$ cat config.mk
export PLATFORM = ihp-sg13g2
export DESIGN_NAME = pfw_np
export DESIGN_NICKNAME = d
export VERILOG_FILES = /design/src/rtl/pfw_np.sv
export SDC_FILE = /design/constraint.sdc
export NUM_CORES = 1
export LEC_CHECK = 0
export ABC_AREA = 1
export BUFFER_PORTS_ARGS = -buffer_cell sg13g2_buf_2
export CAP_MARGIN = 10
export CORE_UTILIZATION = 30
export CTS_CLUSTER_DIAMETER = 150
export CTS_CLUSTER_SIZE = 6
export DETAILED_ROUTE_END_ITERATION = 8
export GPL_TIMING_DRIVEN = 0
export PLACE_DENSITY = 0.59
export SLEW_MARGIN = 20
export SYNTH_ARGS = -nofsm -noshare
export SYNTH_HDL_FRONTEND = slang
export SYNTH_SLANG_ARGS = --single-unit
$ cat constraint.sdc
create_clock -name clk -period 3.8 [get_ports clk]
set_input_delay 0.19 -clock clk [delete_from_list [all_inputs] [get_ports clk]]
set_output_delay 0.19 -clock clk [all_outputs]
set_load 0.005 [all_outputs]
$ cat src/rtl/pfw_np.sv
// pfw_np: N-port forwarding decision stage with a two-cycle packet delay line.
// Define PFW_LEARN_EN to build the source-MAC learning table.
module pfw_np #(
    parameter int unsigned PORT_NUM  = 4,
    parameter int unsigned PORT_W    = 4,
    parameter int unsigned CPU_PORT  = 0,
    parameter logic [7:0]  LCM_SMID  = 8'd128,
    parameter int unsigned TBL_DEPTH = 8
) (
    input  logic                    clk,
    input  logic                    rst_n,
    input  logic [133:0]            in_pfw_data,
    input  logic                    in_pfw_data_wr,
    input  logic                    in_pfw_valid,
    input  logic                    in_pfw_valid_wr,
    input  logic [2:0]              in_pfw_pkttype,
    input  logic [96+PORT_W-1:0]    in_pfw_key,
    input  logic [47:0]             local_mac_addr,
    input  logic                    tbl_clr,
    output logic [133:0]            out_pfw_data,
    output logic                    out_pfw_data_wr,
    output logic                    out_pfw_valid,
    output logic                    out_pfw_valid_wr,
    output logic [5+PORT_NUM-1:0]   out_pfw_action,
    output logic                    out_pfw_action_wr,
    output logic [31:0]             out_pfw_drop_cnt
);
    localparam int unsigned KEY_W = 96 + PORT_W;
    localparam int unsigned ACT_W = 5 + PORT_NUM;
    localparam int unsigned IDX_W = (TBL_DEPTH > 1) ? $clog2(TBL_DEPTH) : 1;
    localparam logic [PORT_NUM-1:0] BM_ONE = {{(PORT_NUM-1){1'b0}}, 1'b1};
    localparam logic [PORT_NUM-1:0] BM_ALL = {PORT_NUM{1'b1}};
    localparam logic [PORT_NUM-1:0] BM_CPU = BM_ONE << CPU_PORT;

    typedef enum logic [1:0] {IDLE, LOOK, FWD, DISC} state_t;

    state_t state, state_nxt;

    logic [47:0]         dmac, smac;
    logic [PORT_W-1:0]   inport, src_port_c;
    logic [PORT_NUM-1:0] src_bit_c, bm_c;
    logic [1:0]          mode_c;
    logic                head_c, tail_in_c, from_cpu_c, disc_c;
    logic                dhit_c;
    logic [PORT_W-1:0]   dhit_port_c;

    logic                dec_disc;
    logic [ACT_W-1:0]    dec_action;

    logic [133:0]        s1_data;
    logic                s1_wr, s1_valid, s1_tail_c;
    logic                fwd_out_c, act_pulse_c, drop_inc_c;

    assign dmac       = in_pfw_key[KEY_W-1 -: 48];
    assign smac       = in_pfw_key[PORT_W +: 48];
    assign inport     = in_pfw_key[PORT_W-1:0];
    assign head_c     = in_pfw_data_wr && (in_pfw_data[133:132] == 2'b01);
    assign tail_in_c  = in_pfw_data_wr && (in_pfw_data[133:132] == 2'b10);
    assign from_cpu_c = (in_pfw_data[95:88] == LCM_SMID);
    assign src_port_c = from_cpu_c ? PORT_W'(CPU_PORT) : inport;
    assign src_bit_c  = BM_ONE << src_port_c;
    assign s1_tail_c  = (s1_data[133:132] == 2'b10);

`ifdef PFW_LEARN_EN
    logic [TBL_DEPTH-1:0] tbl_vld;
    logic [47:0]          tbl_mac  [TBL_DEPTH];
    logic [PORT_W-1:0]    tbl_port [TBL_DEPTH];
    logic [IDX_W-1:0]     rep_ptr;
    logic                 shit_c, learn_c;
    logic [IDX_W-1:0]     shit_idx_c;

    // Compare-all lookup of dmac (forwarding) and smac (learning refresh)
    always_comb begin
        dhit_c      = 1'b0;
        dhit_port_c = '0;
        shit_c      = 1'b0;
        shit_idx_c  = '0;
        for (int i = 0; i < TBL_DEPTH; i++) begin
            if (tbl_vld[i] && (tbl_mac[i] == dmac)) begin
                dhit_c      = 1'b1;
                dhit_port_c = tbl_port[i];
            end
            if (tbl_vld[i] && (tbl_mac[i] == smac)) begin
                shit_c     = 1'b1;
                shit_idx_c = IDX_W'(i);
            end
        end
    end

    assign learn_c = (state == IDLE) && head_c && !disc_c && !from_cpu_c && !smac[40];

    // Table write; a clear pulse overrides a coincident learn
    always_ff @(posedge clk) begin
        if (!rst_n) begin
            tbl_vld <= '0;
            rep_ptr <= '0;
            for (int i = 0; i < TBL_DEPTH; i++) begin
                tbl_mac[i]  <= '0;
                tbl_port[i] <= '0;
            end
        end else if (tbl_clr) begin
            tbl_vld <= '0;
        end else if (learn_c) begin
            if (shit_c) begin
                tbl_port[shit_idx_c] <= inport;
            end else begin
                tbl_vld[rep_ptr]  <= 1'b1;
                tbl_mac[rep_ptr]  <= smac;
                tbl_port[rep_ptr] <= inport;
                rep_ptr           <= rep_ptr + IDX_W'(1);
            end
        end
    end
`else
    logic unused_c;
    assign unused_c    = ^{tbl_clr, IDX_W'(1)};
    assign dhit_c      = 1'b0;
    assign dhit_port_c = '0;
`endif

    // Forwarding decision for the head word, in priority order
    always_comb begin
        disc_c = 1'b0;
        mode_c = 2'b01;
        bm_c   = BM_ALL & ~src_bit_c;
        if (!from_cpu_c && (smac == local_mac_addr)) begin
            disc_c = 1'b1;
        end else if (&dmac) begin
            mode_c = 2'b10;
            bm_c   = BM_ALL & ~src_bit_c;
        end else if (dmac == local_mac_addr) begin
            mode_c = 2'b00;
            bm_c   = BM_CPU;
        end else if (dhit_c) begin
            mode_c = 2'b00;
            bm_c   = BM_ONE << dhit_port_c;
        end
        if ((mode_c == 2'b00) && (bm_c == src_bit_c)) begin
            disc_c = 1'b1;
        end
    end

    always_ff @(posedge clk) begin
        if (!rst_n) begin
            state <= IDLE;
        end else begin
            state <= state_nxt;
        end
    end

    // A discarded two-word packet has its tail already in LOOK, so it returns to IDLE directly
    always_comb begin
        state_nxt   = state;
        fwd_out_c   = 1'b0;
        act_pulse_c = 1'b0;
        drop_inc_c  = 1'b0;
        case (state)
            IDLE: if (head_c) state_nxt = LOOK;
            LOOK: begin
                if (!dec_disc) begin
                    state_nxt   = FWD;
                    fwd_out_c   = 1'b1;
                    act_pulse_c = 1'b1;
                end else begin
                    drop_inc_c = 1'b1;
                    state_nxt  = tail_in_c ? IDLE : DISC;
                end
            end
            FWD: begin
                fwd_out_c = 1'b1;
                if (s1_wr && s1_tail_c) state_nxt = IDLE;
            end
            DISC: if (tail_in_c) state_nxt = IDLE;
            default: state_nxt = IDLE;
        endcase
    end

    // Decision capture, delay line and registered outputs
    always_ff @(posedge clk) begin
        if (!rst_n) begin
            dec_disc          <= 1'b0;
            dec_action        <= '0;
            s1_data           <= '0;
            s1_wr             <= 1'b0;
            s1_valid          <= 1'b0;
            out_pfw_data      <= '0;
            out_pfw_data_wr   <= 1'b0;
            out_pfw_valid     <= 1'b0;
            out_pfw_valid_wr  <= 1'b0;
            out_pfw_action    <= '0;
            out_pfw_action_wr <= 1'b0;
            out_pfw_drop_cnt  <= '0;
        end else begin
            if ((state == IDLE) && head_c) begin
                dec_disc   <= disc_c;
                dec_action <= {mode_c, in_pfw_pkttype, bm_c};
            end
            s1_data           <= in_pfw_data;
            s1_wr             <= in_pfw_data_wr;
            s1_valid          <= in_pfw_valid_wr & in_pfw_valid;
            out_pfw_data      <= (fwd_out_c && s1_wr) ? s1_data : '0;
            out_pfw_data_wr   <= fwd_out_c && s1_wr;
            out_pfw_valid_wr  <= fwd_out_c && s1_wr && s1_tail_c;
            out_pfw_valid     <= fwd_out_c && s1_wr && s1_tail_c && s1_valid;
            out_pfw_action_wr <= act_pulse_c;
            if (act_pulse_c) out_pfw_action <= dec_action;
            if (drop_inc_c && (out_pfw_drop_cnt != 32'hFFFF_FFFF)) begin
                out_pfw_drop_cnt <= out_pfw_drop_cnt + 32'd1;
            end
        end
    end

endmodule

**After elaboration in Yosys (flattened, before gate mapping)**

Cells that the tools add are included.
W data, S select, Z words.

- Logic and storage cells: 67
- Input bits: 291
- Register bits: 327
- Output and inout bits: 179

- Equality and inequality tests: 14
- Bitwise gates (word level): 2
- Reductions and logical operators: 16
- Add/sub/neg operators: 1
- Mux-type cells: 20
- Shift-type cells: 1

Operator list:

| kind | number |
|---|---|
| $eq A48 B48 Y1 | 2 |
| $reduce_and A48 Y1 | 1 |
| $add A32 B1 Y32 const B | 1 |
| $ne A32 B32 Y1 const B | 1 |
| $mux W4 | 4 |
| $mux W2 | 7 |
| $logic_and A1 B1 Y1 | 10 |
| $eq A2 B2 Y1 const B | 4 |
| $eq A8 B8 Y1 const B | 1 |
| $pmux W2 S4 | 1 |
| $mux W1 | 7 |
| $ne A2 B2 Y1 const B | 3 |
| $eq A2 B1 Y1 const B | 2 |
| $eq A4 B4 Y1 | 1 |
| $logic_not A2 Y1 | 2 |
| $not A4 Y4 | 1 |
| $shl A1 B4 Y4 const A | 1 |
| $reduce_and A3 Y1 | 1 |
| $pmux W1 S2 | 1 |
| $reduce_and A2 Y1 | 1 |
| $and A1 B1 Y1 | 1 |
| $logic_not A1 Y1 | 1 |

**Logic depth before layout (Yosys ltp)**

Gate-level depths: netlist of run 1.

- Word-level depth: 10
- Gate-level depth with buffers: 17

**Least setup slack after synthesis of run 1**

No wires, ideal clock.

- Path type: flip-flop to flip-flop
- From: register out_pfw_drop_cnt[1]
- To: register out_pfw_drop_cnt[10]
- Arrival: 1.911 ns
- Stages on the path, launching flop included: 17
- Data required time: 3.673 ns
- Period minus slack after synthesis: 2.037 ns
- Setup time: 0.127 ns
- Path slack: 1.763 ns
- Cells stage by stage: dfrbpq_1 -> nand2_2 -> nor3_2 -> nand4_1 -> nor3_2 -> nand4_1 -> nor3_2 -> nand4_1 -> nor3_2 -> nand4_1 -> nor3_2 -> nand4_1 -> buf_4 -> nand2_2 -> buf_8 -> nand2_2 -> a21oi_2

- Word-level cells in the longest chain between the ends: 2

RTL lines:

| what | line | RTL |
|---|---|---|
| start: declaration | 26 | `output logic [31:0] out_pfw_drop_cnt` |
| start signal: assignment | 208 | `out_pfw_drop_cnt <= out_pfw_drop_cnt + 32'd1;` |
| branches (longest 2 deep; another with $add A32 B1 Y32) | -- |  |

Parallel ways; which one is timed is not known.
A chain may end at the register's enable or synchronous reset.

**Worst setup path in the final report of run 1**

- From: register out_pfw_drop_cnt[1]
- To: register out_pfw_drop_cnt[1]

The elaborated chain is that of the path after synthesis.

==> results.yml, run 1 <==
clocking:
  cts-root-buf: "buf_16"
  cts.path.max_buffers: 3
  post_cts_resized: 0
  cts_setup_buffers: 0
  clk_latency_ns: 0.28
  numCtsBuffers: 64
  cts_tree: "built"
  numClockSinks: 327
  cts_hold_buffers: 14
  clk_pin_slew_ns: 0.02
  h-tree-depth: 3
yosys:
  yosys.area_share.xor_xnor: 0.0517
  synthMuxAreaShare: 0
  yosys_warnings: 1
  synth_comb_area_leader: "simple AND/OR/NAND/NOR gates"
  synthSimpleGateAreaFrac: 0.189
  ys_seq_area_frac: 0.664
  syn-cell-area_mm2: 0.0241
  ys_seq_elements: 327
  ys_types: 33
  synth.avg_cell_area_um2: 18.9
  syn_inst: 1275
  synth_compound_area_frac: 0.0313
sta:
  finalSetupViolations: 0
  hold_violations: 0
  fanout_violations: 0
  fin_skew_ns: 0.00669
  finalCritPeriodShare: 0.774
  rsz0062_at_grt: "no"
  fin_crit_ns: 2.94
  max_slew.worst_pin.slew_ns: 0.398
  max_clock_freq_mhz: 340
  setup_tns_ns: 0
  timing.slew.headroom: 0.841
  slew_viol_final: 0
global_route:
  grt_pass1_vias: 10800
  grt_use_metal2: 0.190
  grt_pass1_wl_mm: 87.9
  grt_overflow_total: 0
  busiest_layer: "Metal2"
  grt.total_usage: 0.0778
  metal4_usage: 0.000461
  antenna_found_initial: 0
  metal3_usage: 0.126
  grt_max_degree: 9
floorplan:
  dieArea_mm2: 0.101
  nWellTaps: 0
  start_util: 0.305
  die_width_um: 319
  boundaryPins: 470
  rows: 74
  fp.dieH_um: 319
  core_mm2: 0.0792
critical_path:
  crit_path_end_kind: "flip-flop"
  worstPathRequired_ns: 3.96
  path_class: "reg -> reg"
  cp_max_fo: 8
  startpoint_type: "flip-flop"
  cp.arrival_ns: 3.10
route:
  wl_mm: 61.0
  wl_per_cell_um: 27.8
  drt-initial-drc-count: 412
  ant_nets: 0
  vias: 10300
  drc: 0
  first_pass_iters: 5
  viasPerCell: 4.67
final_layout:
  antennaDiodeCount: 0
  area_growth_pct: 42.0
  drive_gt1_frac: 0.259
  layout_commonest_cell: "buf_2"
  nets: 2485
  final_cell_mix: "468 x buf_2, 327 x dfrbpq_1, 327 x tiehi"
  stdcell_area_mm2: 0.0343
place:
  gp_congestion: 0.629
  dp_hpwl_mm: 50.9
  placed_area_mm2: 0.0311
  portBuffers: 467
power_and_ir_drop:
  peakVddDrop_mv: 3.68
  p_per_area_mw_per_mm2: 265
  leakagePower_uw: 3.02
run_status:
  status: "finished, final reports clean"
min_path:
  hp-class: "in -> reg"
run:
  timing.max_cap.violations: 0
==> registers in the layout, summed over array words and instances (netlist names) <==
name               cells
dec_action             9
dec_disc               1
out_pfw_action         9
out_pfw_action_wr      1
out_pfw_data         134
out_pfw_data_wr        1
out_pfw_drop_cnt      32
out_pfw_valid          1
out_pfw_valid_wr       1
s1_data              134
s1_valid               1
s1_wr                  1
state                  2
==> cell usage after synthesis <==
cell type | count | share of area
nand2_2 | 9 | 0.0041
a21oi_2 | 7 | 0.0042
a221oi_1 | 6 | 0.0036
a21oi_1 | 36 | 0.014
or2_1 | 1 | 0.00038
and2_1 | 4 | 0.0015
nor2_1 | 42 | 0.013
inv_1 | 208 | 0.047
inv_2 | 1 | 0.00030
nor2b_2 | 2 | 0.0011
nor3_2 | 6 | 0.0041
buf_8 | 3 | 0.0029
nor2_2 | 4 | 0.0018
o21ai_1 | 19 | 0.0071
nor4_1 | 23 | 0.010
buf_1 | 41 | 0.012
dfrbpq_1 | 327 | 0.66
nand2b_1 | 4 | 0.0015
nor3_1 | 12 | 0.0045
nand3b_1 | 3 | 0.0016
buf_2 | 1 | 0.00038
nand4_1 | 24 | 0.011
and3_1 | 1 | 0.00053
xnor2_1 | 42 | 0.025
nor2b_1 | 147 | 0.055
tiehi | 1 | 0.00030
and4_1 | 2 | 0.0012
xor2_1 | 44 | 0.026
a21o_1 | 1 | 0.00053
nand3_1 | 40 | 0.015
a22oi_1 | 5 | 0.0022
nand2_1 | 207 | 0.062
buf_4 | 2 | 0.0012
==> kinds of logic (layout without fill, tap and decap cells) <==
kind of cell	after synthesis	in the layout
flops	327	327
xor+xnor	86	86
simple gates	531	531
buf+inv	256	850
other cells	1	327
compound gates	74	74
==> report_power, final <==
| group | switching (uW) | total, uW | internal [uW] |
|---|---|---|---|
| registers | 34.5 | 4910 | 4870 |
| logic | 321 | 584 | 263 |
| clock network | 1110 | 3600 | 2480 |
==> per-layer routing <==
metal / share of wire / wire, um
Metal5: 0.00082 / 50
Metal4: 0.020 / 1190
Metal3: 0.45 / 27500
Metal2: 0.53 / 32200
==> layout make-up <==
class	instances	area (um^2)
fill	4788	45000
sequential	327	16000
multi-input combinational	691	6550
timing repair buffer	527	4810
clock buffer	65	2950
tie	327	2370
inverter	209	1140
buffer	47	406
clock inverter	2	12.7
==> path summary, 6_finish.rpt <==
kind / start / endpoint / slack (ns) / depth (start not counted)
worst max register to register: out_pfw_drop_cnt[1]$_SDFFE_PN0P_ / out_pfw_drop_cnt[1]$_SDFFE_PN0P_ / 0.86 / 18
worst min register to register: s1_data[40]$_SDFF_PN0_ / out_pfw_data[40]$_SDFF_PN0_ / 0.25 / 1
worst max-delay path: out_pfw_drop_cnt[1]$_SDFFE_PN0P_ / out_pfw_drop_cnt[1]$_SDFFE_PN0P_ / 0.86 / 18
worst min-delay path: in_pfw_data[2] / s1_data[2]$_SDFF_PN0_ / 0.06 / 3
==> stage by stage <==
step           total power, uW  setup slack (ns)  std cells  utilization  hold slack, ns
3_5_place_dp              5520             0.896       2113        0.392           0.248
5_1_grt                   9370             0.606       2195        0.433        0.000246
6_report                  9090             0.859       2195        0.433          0.0573
2_1_floorplan             5210              1.76       1601            -           0.246
4_1_cts                   9160             0.883       2194        0.432        0.000101
3_3_place_gp              5490              1.33       2068        0.388           0.247
==> worst max-delay path, stage by stage, from the launching register on <==
cell	delay, ns
dfrbpq_1	0.22
nand2_2	0.08
nor3_2	0.15
nand4_1	0.24
nor3_2	0.13
nand4_1	0.16
nor3_2	0.14
nand4_1	0.23
nor3_2	0.15
nand4_1	0.20
nor3_2	0.13
nand4_1	0.11
buf_4	0.11
buf_8	0.08
buf_1	0.19
buf_8	0.14
buf_1	0.18
a21oi_1	0.11
nor2_1	0.07
Note: power is estimated with default switching activity, not from simulation.
==> run 2, diff against run 1 <==
Settings changed: PLACE_DENSITY 0.59 to 0.61.
Clock period 3.8 ns to 2.55 ns, I/O delays scaled along.
==> run 2 against run 1 <==
  * Sequential power rose by 49%
  * Worst setup slack got worse by 0.68 ns
  * Flip-flop and latch count did not move
  * First-iteration DRC count rose by 22%
  * Clock skew barely moved
  * Hold slack got worse by 0.0064 ns
  * Clock power rose by 49%
  * Critical path depth rose by 1
  * Global-route usage rose by 0.62 points
  * Sequential share of layout area fell by 3.0 points
  * Final cell count rose by 6.9%
  * Clock-buffer cell count did not move
==> results.yml, run 2 (synthesis gave the netlist of run 1 again) <==
power_and_ir_drop:
  leakagePower_uw: 2.93
  peakVddDrop_mv: 6.69
  p_per_area_mw_per_mm2: 374
clocking:
  numCtsBuffers: 65
  clk_latency_ns: 0.28
  h-tree-depth: 3
  cts_tree: "built"
  cts.path.max_buffers: 3
  cts-root-buf: "buf_16"
  numClockSinks: 327
  clk_pin_slew_ns: 0.02
sta:
  max_slew.worst_pin.slew_ns: 0.345
  max_clock_freq_mhz: 423
  hold_violations: 0
  fin_crit_ns: 2.37
  timing.slew.headroom: 0.862
  fanout_violations: 0
  rsz0062_at_grt: "yes"
  fin_skew_ns: 0.00632
  slew_viol_final: 0
  finalCritPeriodShare: 0.928
  finalSetupViolations: 0
final_layout:
  largestRegisters: "out_pfw_data: 134 flops, s1_data: 134 flops, out_pfw_drop_cnt: 32 flops"
  antennaDiodeCount: 0
  drive_gt1_frac: 0.251
  final_cell_mix: "472 x buf_2, 327 x tiehi, 324 x dfrbpq_1"
  nets: 2637
  layout_commonest_cell: "buf_2"
  stdcell_area_mm2: 0.0366
  final_cell_count_no_fill: 2347
  area_growth_pct: 51.8
  fillerInstances: 4568
critical_path:
  endpoint: "out_pfw_drop_cnt[19]$_SDFFE_PN0P_"
  ff2ff_path_depth: 19
  reg2reg_from: "out_pfw_drop_cnt[3]$_SDFFE_PN0P_"
  cp.arrival_ns: 2.51
  cp_max_fo: 8
  worstPathRequired_ns: 2.70
  startpoint_type: "flip-flop"
  r2r-end: "out_pfw_drop_cnt[19]$_SDFFE_PN0P_"
  crit_path_end_kind: "flip-flop"
  path_class: "reg -> reg"
  critPathLaunch: "out_pfw_drop_cnt[3]$_SDFFE_PN0P_"
  reg2reg_slack_ns: 0.18
floorplan:
  start_util: 0.305
  rows: 74
  dieArea_mm2: 0.101
  fp.dieH_um: 319
  core_mm2: 0.0792
  nWellTaps: 0
  die_width_um: 319
  boundaryPins: 470
min_path:
  hp-start: "in_pfw_valid_wr"
  hp-class: "in -> reg"
route:
  wl_mm: 66.4
  viasPerCell: 4.75
  drt-initial-drc-count: 501
  ant_nets: 0
  drc: 0
  first_pass_iters: 4
  wl_per_cell_um: 28.3
  vias: 11200
global_route:
  grt_pass1_wl_mm: 94.8
  grt_max_degree: 9
  grt.total_usage: 0.0839
  antenna_found_initial: 0
  metal4_usage: 0.00197
  busiest_layer: "Metal2"
  grt_use_metal2: 0.209
  grt_pass1_vias: 11500
  metal3_usage: 0.132
  grt_overflow_total: 0
place:
  gp_congestion: 0.580
  dp_hpwl_mm: 52.8
  portBuffers: 467
  dp.cells: 2113
  placed_area_mm2: 0.0311
run:
  timing.max_cap.violations: 0
run_status:
  status: "finished, final reports clean"
-- run 2: layout make-up --
cell class,count,area (um^2),area share
Inverter,209,1140,0.0312
Buffer,47,428,0.0117
Clock inverter,3,27.2,0.000743
Sequential cell,327,16000,0.437
Multi-Input combinational cell,691,6590,0.180
Clock buffer,65,2950,0.0805
Tie cell,327,2370,0.0648
Timing Repair Buffer,678,7100,0.194
-- run 2: report_power, final --
| part | total [uW] | internal (uW) | switching, uW |
|---|---|---|---|
| Combinational | 1000 | 492 | 510 |
| Sequential | 7330 | 7260 | 66.3 |
| Clock | 5360 | 3700 | 1650 |
-- run 2: timing repair --
| item | CTS | global route |
|---|---|---|
| setup buffers | 31 | 7 |
| setup endpoints to repair | 25 | 32 |
| hold endpoints to repair | 135 | 0 |
| gates resized for setup | 11 | 16 |
| pin swaps | 11 | 14 |
| hold buffers | 135 | 0 |
| cloned | 0 | 0 |
-- run 2: routing by layer --
layer / vias to the layer above / routed length, um
Metal5: - / 35
Metal2: 4893 / 35900
Metal1: 6016 / -
Metal4: 4 / 1660
Metal3: 237 / 28800
-- run 2: worst min path at each step --
stage | slack (ns) | end | depth (start not counted)
after global routing | 0.03 | dec_action[4]$_SDFFE_PN0P_ | 3
final | 0.05 | s1_valid$_SDFF_PN0_ | 2
after CTS | 0.02 | dec_action[6]$_SDFFE_PN0P_ | 3
after detailed placement | 0.25 | out_pfw_data[63]$_SDFF_PN0_ | 1
after floorplan | 0.21 | s1_data[132]$_SDFF_PN0_ | 2
after global placement | 0.25 | out_pfw_data[48]$_SDFF_PN0_ | 1
-- run 2: worst max-delay path, stage by stage, from the launching register on --
cell      delay [ns]
dfrbpq_1        0.19
inv_2           0.04
nor3_2          0.12
nand4_1         0.16
nor3_2          0.10
nand4_1         0.11
buf_2           0.11
nor3_2          0.11
nand4_1         0.19
nor3_2          0.13
nand4_1         0.17
nor3_2          0.15
nand4_1         0.12
buf_4           0.12
buf_8           0.08
buf_16          0.07
buf_16          0.07
buf_16          0.07
nand3_1         0.05
a21oi_2         0.06
-- run 2: metrics by stage --
stage	utilization	setup slack, ns	hold slack (ns)	TNS [ns]	power [uW]
after floorplan	-	0.513	0.207	0	7760
after global placement	0.388	0.0678	0.247	0	8180
after detailed placement	0.392	-0.390	0.248	-5.67	8230
after CTS	0.460	0.00494	0.0205	0	13700
after global routing	0.462	-0.0325	0.0260	-0.139	14100
final	0.462	0.184	0.0509	0	13700
==> run 3, diff against run 2 <==
Settings changed: ABC_AREA 1 to unset, PLACE_DENSITY 0.61 to 0.62.
==> run 3 against run 2 <==
  * Sequential power down 3.1%
  * Flip-flop and latch count unchanged
  * Global-route usage is 0.48 points lower
  * Hold slack improved by 0.012 ns
  * Clock skew is 0.0030 ns higher
  * Design area shrank 4.4%
  * Area after synthesis shrank 4.5%
==> results.yml, run 3 <==
sta:
  max_clock_freq_mhz: 511
  finalSetupViolations: 0
  fanout_violations: 0
  timing.slew.headroom: 0.848
  worst_slack_ns: 0.592
  max_slew.worst_pin.slew_ns: 0.380
  fin_skew_ns: 0.00928
  hold_violations: 0
  fin_crit_ns: 1.96
  rsz0062_at_grt: "no"
  setup_tns_ns: 0
  finalCritPeriodShare: 0.768
  slew_viol_final: 0
route:
  ant_nets: 0
  vias: 9712
  drt-initial-drc-count: 466
  drc: 0
  dr_wl_metal4_mm: 1.69
  metal3_length_mm: 26.7
  viasPerCell: 4.71
  wl_per_cell_um: 29.2
  first_pass_iters: 4
  wl_metal2_mm: 31.9
  wl_mm: 60.3
power_and_ir_drop:
  p_per_area_mw_per_mm2: 364
  leakagePower_uw: 2.79
  peakVddDrop_mv: 9.02
global_route:
  grt_max_degree: 9
  grt.total_usage: 0.0791
  grt_pass1_vias: 10500
  grt_overflow_total: 0
  grt_pass1_wl_mm: 85.9
  antenna_found_initial: 0
critical_path:
  worstPathCellList: "nor2_1 -> nand2_1 -> a21oi_1 -> buf_1 -> buf_1 -> buf_2 -> buf_1 -> buf_1 -> buf_1 -> and2_1"
  slowest_stage: "buf_1"
  startpoint_type: "flip-flop"
  cpPeakStageDelay_ns: 0.30
  critPathTopFamily: "buffers and inverters"
  crit_top_cell: "buf_1"
  cp_max_fo: 8
  worstPathRequired_ns: 2.77
  cp.arrival_ns: 2.17
  crit_buf_inv: 6
  path_class: "reg -> reg"
  crit_path_end_kind: "flip-flop"
yosys:
  synthTopCellsByCount: "327 x dfrbpq_1, 278 x and2_1, 64 x xor2_1, 58 x xnor2_1"
  synth.avg_cell_area_um2: 22.5
  ys_seq_elements: 327
  yosys_most_used_dff: "dfrbpq_1"
  ys_types: 26
  synth_area_leaders: "dfrbpq_1 69%, and2_1 11%, xor2_1 4.0%"
  yosys_warnings: 1
  ys_seq_area_frac: 0.695
  syn_inst: 1025
  yosys.area.top_type: "dfrbpq_1"
  yosys.area.top_type_share: 0.695
  syn-cell-area_mm2: 0.0231
  yosysMostFrequentCell: "dfrbpq_1"
clocking:
  cts_tree: "built"
  h-tree-depth: 3
  cts.path.max_buffers: 3
  clk_latency_ns: 0.34
  post_cts_resized: 0
  clk_pin_slew_ns: 0.03
  cts_hold_buffers: 140
  numCtsBuffers: 64
  numClockSinks: 327
  cts_setup_buffers: 0
  cts-root-buf: "buf_8"
final_layout:
  antennaDiodeCount: 0
  area_growth_pct: 51.9
  fillerInstances: 4278
  largestRegisters: "out_pfw_data: 134 flops, s1_data: 134 flops, out_pfw_drop_cnt: 32 flops"
  drive_gt1_frac: 0.266
  nets: 2355
  final_cell_mix: "470 x buf_2, 327 x dfrbpq_1, 327 x tiehi"
  layout_commonest_cell: "buf_2"
run_status:
  status: "finished, final reports clean"
min_path:
  hp-class: "in -> reg"
floorplan:
  fp.dieH_um: 312
  boundaryPins: 470
  core_mm2: 0.0752
  die_width_um: 312
  rows: 72
  start_util: 0.306
  nWellTaps: 0
  dieArea_mm2: 0.0975
run:
  timing.max_cap.violations: 0
place:
  dp_worst_setup_slack_ns: 0.447
  portBuffers: 467
  dp_hpwl_mm: 48.1
  gp_congestion: 0.640
run 3: cell types whose count changed after synthesis, moves of 18 or more:
cell,before,now
and2_1,4,278
nand2_1,207,31
xor2_1,44,64
nand4_1,24,42
nor2b_1,147,1
inv_1,208,12
run 3: path summary, 6_finish.rpt:
path                           from                     endpoint  slack [ns]  cells after the start
max           state[1]$_SDFFE_PN0P_  out_pfw_data[20]$_SDFF_PN0_        0.59                     10
min                   in_pfw_key[1]   dec_action[1]$_SDFFE_PN0P_        0.06                      3
max reg2reg   state[1]$_SDFFE_PN0P_  out_pfw_data[20]$_SDFF_PN0_        0.59                     10
min reg2reg  s1_data[61]$_SDFF_PN0_  out_pfw_data[61]$_SDFF_PN0_        0.25                      1
run 3: worst reg2reg max path, delay by kind of cell, from the launching register on:
kind            cells  stage delay (ns)
compound gates      1             0.09
simple gates        3             0.35
buf+inv             6             1.18
flops               1             0.22
run 3: stage by stage:
step | area [um^2] | util | std cells | hold slack (ns) | total power [uW]
after floorplan | 25400 | - | 1351 | 0.214 | 7340
after global placement | 29700 | 0.394 | 1818 | 0.244 | 7580
after detailed placement | 29900 | 0.398 | 1858 | 0.246 | 7610
after CTS | 35000 | 0.465 | 2064 | 0.0291 | 12800
after global routing | 35000 | 0.465 | 2064 | 0.0314 | 13100
final | 35000 | 0.465 | 2064 | 0.0634 | 12700
run 3: layout make-up:
type | count | area [um^2] | share of cell area
timing repair buffer | 647 | 6810 | 0.195
multi-input combinational | 635 | 6530 | 0.186
inverter | 12 | 65.3 | 0.00187
tie | 327 | 2370 | 0.0678
clock buffer | 66 | 2780 | 0.0793
buffer | 50 | 432 | 0.0123
sequential | 327 | 16000 | 0.458
run 3: cell families after synthesis:
| kind of cell | after synthesis | synth area share |
|---|---|---|
| other cells | 1 | 0.000315 |
| simple gates | 477 | 0.192 |
| xor+xnor | 122 | 0.0768 |
| compound gates | 36 | 0.0146 |
| flops | 327 | 0.695 |
| buf+inv | 62 | 0.0216 |
run 3: routing by layer:
| layer | up-vias | global-route usage | share of wire |
|---|---|---|---|
| Metal5 | - | 0 | 0 |
| Metal4 | 0 | 0.00226 | 0.028 |
| Metal3 | 197 | 0.126 | 0.44 |
| Metal2 | 4145 | 0.196 | 0.53 |
| Metal1 | 5370 | - | - |
run 3: where the power goes:
part	internal, uW	switching, uW
sequential	7070	21.0
clock	3450	1590
combinational	341	267
